===== config.mk =====
export PLATFORM = ihp-sg13g2
export DESIGN_NAME = axil_param_regbank_flat
export DESIGN_NICKNAME = d
export VERILOG_FILES = /design/src/rtl/axil_param_if.sv /design/src/rtl/axil_param_regbank.sv /design/src/flat_wrapper.sv
export SDC_FILE = /design/constraint.sdc
export NUM_CORES = 1
export LEC_CHECK = 0
export ABC_AREA = 1
export BUFFER_PORTS_ARGS = -buffer_cell sg13g2_buf_2
export CORE_MARGIN = 35
export CORE_UTILIZATION = 40
export CTS_BUF_LIST = sg13g2_buf_4
export DETAILED_ROUTE_END_ITERATION = 6
export HOLD_SLACK_MARGIN = 0.12
export SYNTH_ARGS = -nofsm -noshare
export SYNTH_HDL_FRONTEND = slang
export SYNTH_SLANG_ARGS = --single-unit

===== constraint.sdc =====
create_clock -name clk -period 10.2 [get_ports clk]
set_clock_uncertainty 0.2 [all_clocks]
set_input_delay 2.04 -clock clk [delete_from_list [all_inputs] [get_ports clk]]
set_output_delay 2.04 -clock clk [all_outputs]
set_load 0.02 [all_outputs]

===== src/rtl/axil_param_if.sv =====
// AXI-lite-style register-bus bundle between a handshake master and the parametrised register bank.
interface axil_param_if #(
  parameter int ADDR_W = 4,
  parameter int DATA_W = 8
);
  logic              ms_awvalid;
  logic              sm_awready;
  logic [ADDR_W-1:0] SWM_awaddr;
  logic              ms_wvalid;
  logic              sm_wready;
  logic [DATA_W-1:0] SWM_wdata;
  logic              sm_bvalid;
  logic              ms_bready;
  logic [1:0]        sm_bresp;
  logic              ms_arvalid;
  logic              sm_arready;
  logic [ADDR_W-1:0] SWM_arADDR;
  logic              sm_rvalid;
  logic              ms_rready;
  logic [DATA_W-1:0] sm_rdata;
  logic [1:0]        sm_rresp;

  modport master (
    output ms_awvalid, SWM_awaddr, ms_wvalid, SWM_wdata, ms_bready,
           ms_arvalid, SWM_arADDR, ms_rready,
    input  sm_awready, sm_wready, sm_bvalid, sm_bresp,
           sm_arready, sm_rvalid, sm_rdata, sm_rresp
  );

  modport slave (
    input  ms_awvalid, SWM_awaddr, ms_wvalid, SWM_wdata, ms_bready,
           ms_arvalid, SWM_arADDR, ms_rready,
    output sm_awready, sm_wready, sm_bvalid, sm_bresp,
           sm_arready, sm_rvalid, sm_rdata, sm_rresp
  );
endinterface


===== src/rtl/axil_param_regbank.sv =====
// Parametrised AXI-lite-style register bank with independent AW/W capture, B/R responses
// and a registered 7-segment view of one register.
module axil_param_regbank #(
  parameter int              ADDR_W    = 4,
  parameter int              DATA_W    = 8,
  parameter int              DEPTH     = 16,
  parameter int              DISP_SEL  = 0,
  parameter logic [DATA_W-1:0] RESET_VAL = '0
) (
  input  logic             clk,
  input  logic             reset,
  axil_param_if.slave      bus,
  output logic [7:0]       disp_hex_r
);

  typedef enum logic {WR_IDLE, WR_RESP} wr_state_t;
  typedef enum logic {RD_IDLE, RD_RESP} rd_state_t;

  localparam logic [1:0] RESP_OKAY   = 2'b00;
  localparam logic [1:0] RESP_SLVERR = 2'b10;

  function automatic logic [6:0] hex7seg(input logic [3:0] v);
    case (v)
      4'h0: hex7seg = 7'h3F;  4'h1: hex7seg = 7'h06;
      4'h2: hex7seg = 7'h5B;  4'h3: hex7seg = 7'h4F;
      4'h4: hex7seg = 7'h66;  4'h5: hex7seg = 7'h6D;
      4'h6: hex7seg = 7'h7D;  4'h7: hex7seg = 7'h07;
      4'h8: hex7seg = 7'h7F;  4'h9: hex7seg = 7'h6F;
      4'hA: hex7seg = 7'h77;  4'hB: hex7seg = 7'h7C;
      4'hC: hex7seg = 7'h39;  4'hD: hex7seg = 7'h5E;
      4'hE: hex7seg = 7'h79;  default: hex7seg = 7'h71;
    endcase
  endfunction

  wr_state_t         wr_state, wr_next;
  rd_state_t         rd_state, rd_next;
  logic              aw_held, w_held;
  logic [ADDR_W-1:0] aw_addr_q;
  logic [DATA_W-1:0] w_data_q;
  logic [DATA_W-1:0] regs [DEPTH];

  logic              aw_fire, w_fire, ar_fire, commit;
  logic [ADDR_W-1:0] wr_addr;
  logic [DATA_W-1:0] wr_data;
  logic              wr_mapped, rd_mapped;

  always_comb begin
    wr_next        = wr_state;
    rd_next        = rd_state;
    bus.sm_awready = !aw_held && (wr_state == WR_IDLE);
    bus.sm_wready  = !w_held && (wr_state == WR_IDLE);
    bus.sm_bvalid  = (wr_state == WR_RESP);
    bus.sm_arready = (rd_state == RD_IDLE);
    bus.sm_rvalid  = (rd_state == RD_RESP);

    aw_fire   = bus.ms_awvalid && bus.sm_awready;
    w_fire    = bus.ms_wvalid && bus.sm_wready;
    ar_fire   = bus.ms_arvalid && bus.sm_arready;
    // A held half plus its partner arriving now commits on this edge
    commit    = (aw_held || aw_fire) && (w_held || w_fire);
    wr_addr   = aw_held ? aw_addr_q : bus.SWM_awaddr;
    wr_data   = w_held ? w_data_q : bus.SWM_wdata;
    wr_mapped = 32'(wr_addr) < DEPTH;
    rd_mapped = 32'(bus.SWM_arADDR) < DEPTH;

    case (wr_state)
      WR_IDLE: if (commit) wr_next = WR_RESP;
      WR_RESP: if (bus.ms_bready) wr_next = WR_IDLE;
      default: wr_next = WR_IDLE;
    endcase
    case (rd_state)
      RD_IDLE: if (ar_fire) rd_next = RD_RESP;
      RD_RESP: if (bus.ms_rready) rd_next = RD_IDLE;
      default: rd_next = RD_IDLE;
    endcase
  end

  always_ff @(posedge clk or posedge reset) begin
    if (reset) begin
      wr_state     <= WR_IDLE;
      rd_state     <= RD_IDLE;
      aw_held      <= 1'b0;
      w_held       <= 1'b0;
      aw_addr_q    <= '0;
      w_data_q     <= '0;
      bus.sm_bresp <= RESP_OKAY;
      bus.sm_rresp <= RESP_OKAY;
      bus.sm_rdata <= '0;
      for (int i = 0; i < DEPTH; i++) regs[i] <= RESET_VAL;
      disp_hex_r   <= {|RESET_VAL[DATA_W-1:4], hex7seg(RESET_VAL[3:0])};
    end else begin
      wr_state <= wr_next;
      rd_state <= rd_next;

      if (commit) begin
        aw_held      <= 1'b0;
        w_held       <= 1'b0;
        bus.sm_bresp <= wr_mapped ? RESP_OKAY : RESP_SLVERR;
        if (wr_mapped) regs[wr_addr] <= wr_data;
      end else begin
        if (aw_fire) begin
          aw_held   <= 1'b1;
          aw_addr_q <= bus.SWM_awaddr;
        end
        if (w_fire) begin
          w_held   <= 1'b1;
          w_data_q <= bus.SWM_wdata;
        end
      end

      // Non-blocking read of regs returns the pre-edge value on a same-edge write
      if (ar_fire) begin
        bus.sm_rdata <= rd_mapped ? regs[bus.SWM_arADDR] : '0;
        bus.sm_rresp <= rd_mapped ? RESP_OKAY : RESP_SLVERR;
      end

      disp_hex_r <= {|regs[DISP_SEL][DATA_W-1:4], hex7seg(regs[DISP_SEL][3:0])};
    end
  end

endmodule

===== src/flat_wrapper.sv =====
// flat-port wrapper written by rule: the top's interface ports become plain ports
module axil_param_regbank_flat 
#(
  parameter int              ADDR_W    = 4,
  parameter int              DATA_W    = 8,
  parameter int              DEPTH     = 16,
  parameter int              DISP_SEL  = 0,
  parameter logic [DATA_W-1:0] RESET_VAL = '0
)
  (clk, reset, disp_hex_r, bus_ms_awvalid, bus_SWM_awaddr, bus_ms_wvalid, bus_SWM_wdata, bus_ms_bready, bus_ms_arvalid, bus_SWM_arADDR, bus_ms_rready, bus_sm_awready, bus_sm_wready, bus_sm_bvalid, bus_sm_bresp, bus_sm_arready, bus_sm_rvalid, bus_sm_rdata, bus_sm_rresp);
  axil_param_if #(.ADDR_W(ADDR_W), .DATA_W(DATA_W)) bus_i ();
  input  logic clk;
  input  logic reset;
  output logic [7:0] disp_hex_r;
  input wire logic [$bits(bus_i.ms_awvalid)-1:0] bus_ms_awvalid;
  input wire logic [$bits(bus_i.SWM_awaddr)-1:0] bus_SWM_awaddr;
  input wire logic [$bits(bus_i.ms_wvalid)-1:0] bus_ms_wvalid;
  input wire logic [$bits(bus_i.SWM_wdata)-1:0] bus_SWM_wdata;
  input wire logic [$bits(bus_i.ms_bready)-1:0] bus_ms_bready;
  input wire logic [$bits(bus_i.ms_arvalid)-1:0] bus_ms_arvalid;
  input wire logic [$bits(bus_i.SWM_arADDR)-1:0] bus_SWM_arADDR;
  input wire logic [$bits(bus_i.ms_rready)-1:0] bus_ms_rready;
  output wire logic [$bits(bus_i.sm_awready)-1:0] bus_sm_awready;
  output wire logic [$bits(bus_i.sm_wready)-1:0] bus_sm_wready;
  output wire logic [$bits(bus_i.sm_bvalid)-1:0] bus_sm_bvalid;
  output wire logic [$bits(bus_i.sm_bresp)-1:0] bus_sm_bresp;
  output wire logic [$bits(bus_i.sm_arready)-1:0] bus_sm_arready;
  output wire logic [$bits(bus_i.sm_rvalid)-1:0] bus_sm_rvalid;
  output wire logic [$bits(bus_i.sm_rdata)-1:0] bus_sm_rdata;
  output wire logic [$bits(bus_i.sm_rresp)-1:0] bus_sm_rresp;
  assign bus_i.ms_awvalid = bus_ms_awvalid;
  assign bus_i.SWM_awaddr = bus_SWM_awaddr;
  assign bus_i.ms_wvalid = bus_ms_wvalid;
  assign bus_i.SWM_wdata = bus_SWM_wdata;
  assign bus_i.ms_bready = bus_ms_bready;
  assign bus_i.ms_arvalid = bus_ms_arvalid;
  assign bus_i.SWM_arADDR = bus_SWM_arADDR;
  assign bus_i.ms_rready = bus_ms_rready;
  assign bus_sm_awready = bus_i.sm_awready;
  assign bus_sm_wready = bus_i.sm_wready;
  assign bus_sm_bvalid = bus_i.sm_bvalid;
  assign bus_sm_bresp = bus_i.sm_bresp;
  assign bus_sm_arready = bus_i.sm_arready;
  assign bus_sm_rvalid = bus_i.sm_rvalid;
  assign bus_sm_rdata = bus_i.sm_rdata;
  assign bus_sm_rresp = bus_i.sm_rresp;
  axil_param_regbank #(.ADDR_W(ADDR_W), .DATA_W(DATA_W), .DEPTH(DEPTH), .DISP_SEL(DISP_SEL), .RESET_VAL(RESET_VAL)) u_core (.clk(clk), .reset(reset), .bus(bus_i), .disp_hex_r(disp_hex_r));
endmodule

==> impl_metrics.ini <==
[status]
status = finished, violations left
violations = fanout limit

[clocking]
post_cts_resized = 0
clock_sinks = 160
cts.path.max_buffers = 3
path_clk_slew_ns = 0.04
insertion_delay_ns = 0.40
cts_htree_levels = 5
cts_buffers = 49
cts_tree = done
post-cts-setup-buffers = 0
cts_root_buffer = buf_4
hold_buffers = 124

[placed_design]
place_inst = 1023
dpl_worst_slack_ns = 6.46
port_buffers = 43
gp_congestion = 0.495
place_area_um2 = 14800
place_hpwl_mm = 21.5

[floorplanning]
core_um2 = 35500
nWellTaps = 0
start_util_pct = 41.5
die-width_um = 262
rows = 49
dieHeight_um = 262
die_area_um2 = 68500
ios = 48

[route]
num_vias = 7136
drt_pre_antenna_iters = 5
antenna_left = 0
vias_per_cell = 5.97
route.detailed.drc = 0
wl_per_cell_um = 25.7
drtIter0Drc = 463
routed_wl_mm = 30.7

[finish]
nets = 1221
instances_no_fill = 1196
drive_above_1_share_pct = 8.61
finish.utilization_pct = 49.4
antennaDiodeCount = 0
fin_area_um2 = 17500
area_growth_syn_to_layout_pct = 19.0

[sta]
slew_headroom_pct = 77.1
fin_crit_ns = 3.33
finalWorstSetupSlack_ns = 6.87
whs_ns = 0.119
setup_tns_ns = 0
max_freq_ghz = 0.301
rsz0062_at_grt = no
drv_fanout = 1
finalSetupViolCount = 0
post-route-period-util_pct = 32.6
slew_violations = 0
tightestPinTransition_ns = 0.574
hold_viol = 0

[grt]
metal2_usage_pct = 14.7
antenna_found_initial = 0
grt_max_degree = 17
grt_pass1_wl_mm = 48.4
grt.total_usage_pct = 5.97
top_usage_layer = Metal2
grt_pass1_vias = 7270
grt_overflow = 0
grt_util_metal4_pct = 0.117
grt_util_metal3_pct = 9.60

[synthesis]
netlist_top_cells_count = 349 x nand2_1, 160 x dfrbpq_1, 150 x o21ai_1
syn_inst = 952
syn_area_um2 = 14700
yosys_warnings = 1
yosys.area.top_type = dfrbpq_1
synth.avg_cell_area_um2 = 15.5
synth_cell_type_count = 27
yosys_most_used_dff = dfrbpq_1
ys_seq_area_share_pct = 53.3
synth_seq_cells = 160
yosys.cell_count.top_type = nand2_1
ys_top_cells_by_area = dfrbpq_1 53%, nand2_1 17%, o21ai_1 9.3%, nand3_1 5.7%, buf_8 2.1%
netlist.area_leader.share_pct = 53.3

[worst_setup_path]
cpMaxStageDelayCell = buf_1
path_buf_inv = 7
crit_fanout = 8
cpLargestDelayFamily = buffers and inverters
crit_top_cell = buf_1
cp_data_arrival_time_ns = 3.33
crit_chain = buf_2 -> inv_1 -> buf_1 -> buf_1 -> buf_1 -> buf_1 -> buf_1
cpPeakStageDelay_ns = 0.26
crit_path_start_kind = input port
crit_type = in2async
end_kind = async pin
worst_ep_required_time_ns = 10.21

[run]
maxCapViolations = 0

[hold_path]
hp-class = reg2reg

[power_and_ir_drop]
powerDensity_nw_per_um2 = 137
peakVddDrop_mv = 2.44
p_total_mw = 2.40
p_leak_nw = 1230
## cell type report
type	count	area [um^2]
Fill cell	2047	18000
Multi-Input combinational cell	667	5490
Clock buffer	49	711
Inverter	36	209
Tie cell	4	29.0
Sequential cell	160	7840
Timing Repair Buffer	280	3240
## sequential cells by signal, indices dropped and copies added (netlist names)
name,count
u_core.bus.sm_rvalid,1
u_core.w_held,1
u_core.w_data_q,8
u_core.disp_hex_r,8
u_core.regs,128
u_core.aw_held,1
u_core.aw_addr_q,4
u_core.bus.sm_rdata,8
u_core.bus.sm_bvalid,1
## cells in the final DEF (no fill, tap or decap), types with 10 or more instances in the layout
cell type / instances
buf_1: 113
buf_2: 43
buf_4: 49
dfrbpq_1: 160
dlygate4sd3_1: 124
inv_1: 31
nand2_1: 349
nand2b_1: 18
nand3_1: 92
nor2_1: 18
nor2b_1: 10
o21ai_1: 150
## kinds of logic (layout without fill, tap and decap cells)
kind of cell           Yosys count  after routing  synth area share [%]
AND/OR/NAND/NOR                497            497                  26.3
other                            1              4                0.0493
AO/OA/AOI/OAI                  163            163                  10.2
multiplexers                     7              7                 0.863
buffers and inverters          124            365                  9.36
flip-flops                     160            160                  53.3
## worst min-delay path: stages (launching register included)
cell and delay, ns:
dfrbpq_1 0.20, nand2_1 0.05, o21ai_1 0.04
## layer usage
metal / share of wire, % / vias up / routed length (um)
Metal1: - / 3678 / -
Metal2: 52 / 3293 / 16000
Metal3: 44 / 159 / 13700
Metal4: 3.4 / 6 / 1040
Metal5: 0.20 / - / 63
## where the power goes
part / total (mW) / internal (mW) / switching, mW
Combinational: 0.742 / 0.390 / 0.351
Clock: 0.330 / 0.175 / 0.154
Sequential: 1.33 / 1.23 / 0.0926
Total: 2.40 / 1.80 / 0.598
## worst paths after layout
path,startpoint,to,slack [ns],cells after the start
min in group asynchronous,reset,u_core.aw_addr_q[1],1.94,3
max in group clk,bus_SWM_awaddr[3],u_core.regs[83],6.98,9
min,u_core.regs[18],u_core.regs[18],0.12,2
min reg2reg,u_core.regs[18],u_core.regs[18],0.12,2
max,reset,u_core.regs[100],6.87,7
max reg2reg,u_core.aw_held,u_core.regs[112],8.32,7
(Power assumes the default switching activity.)
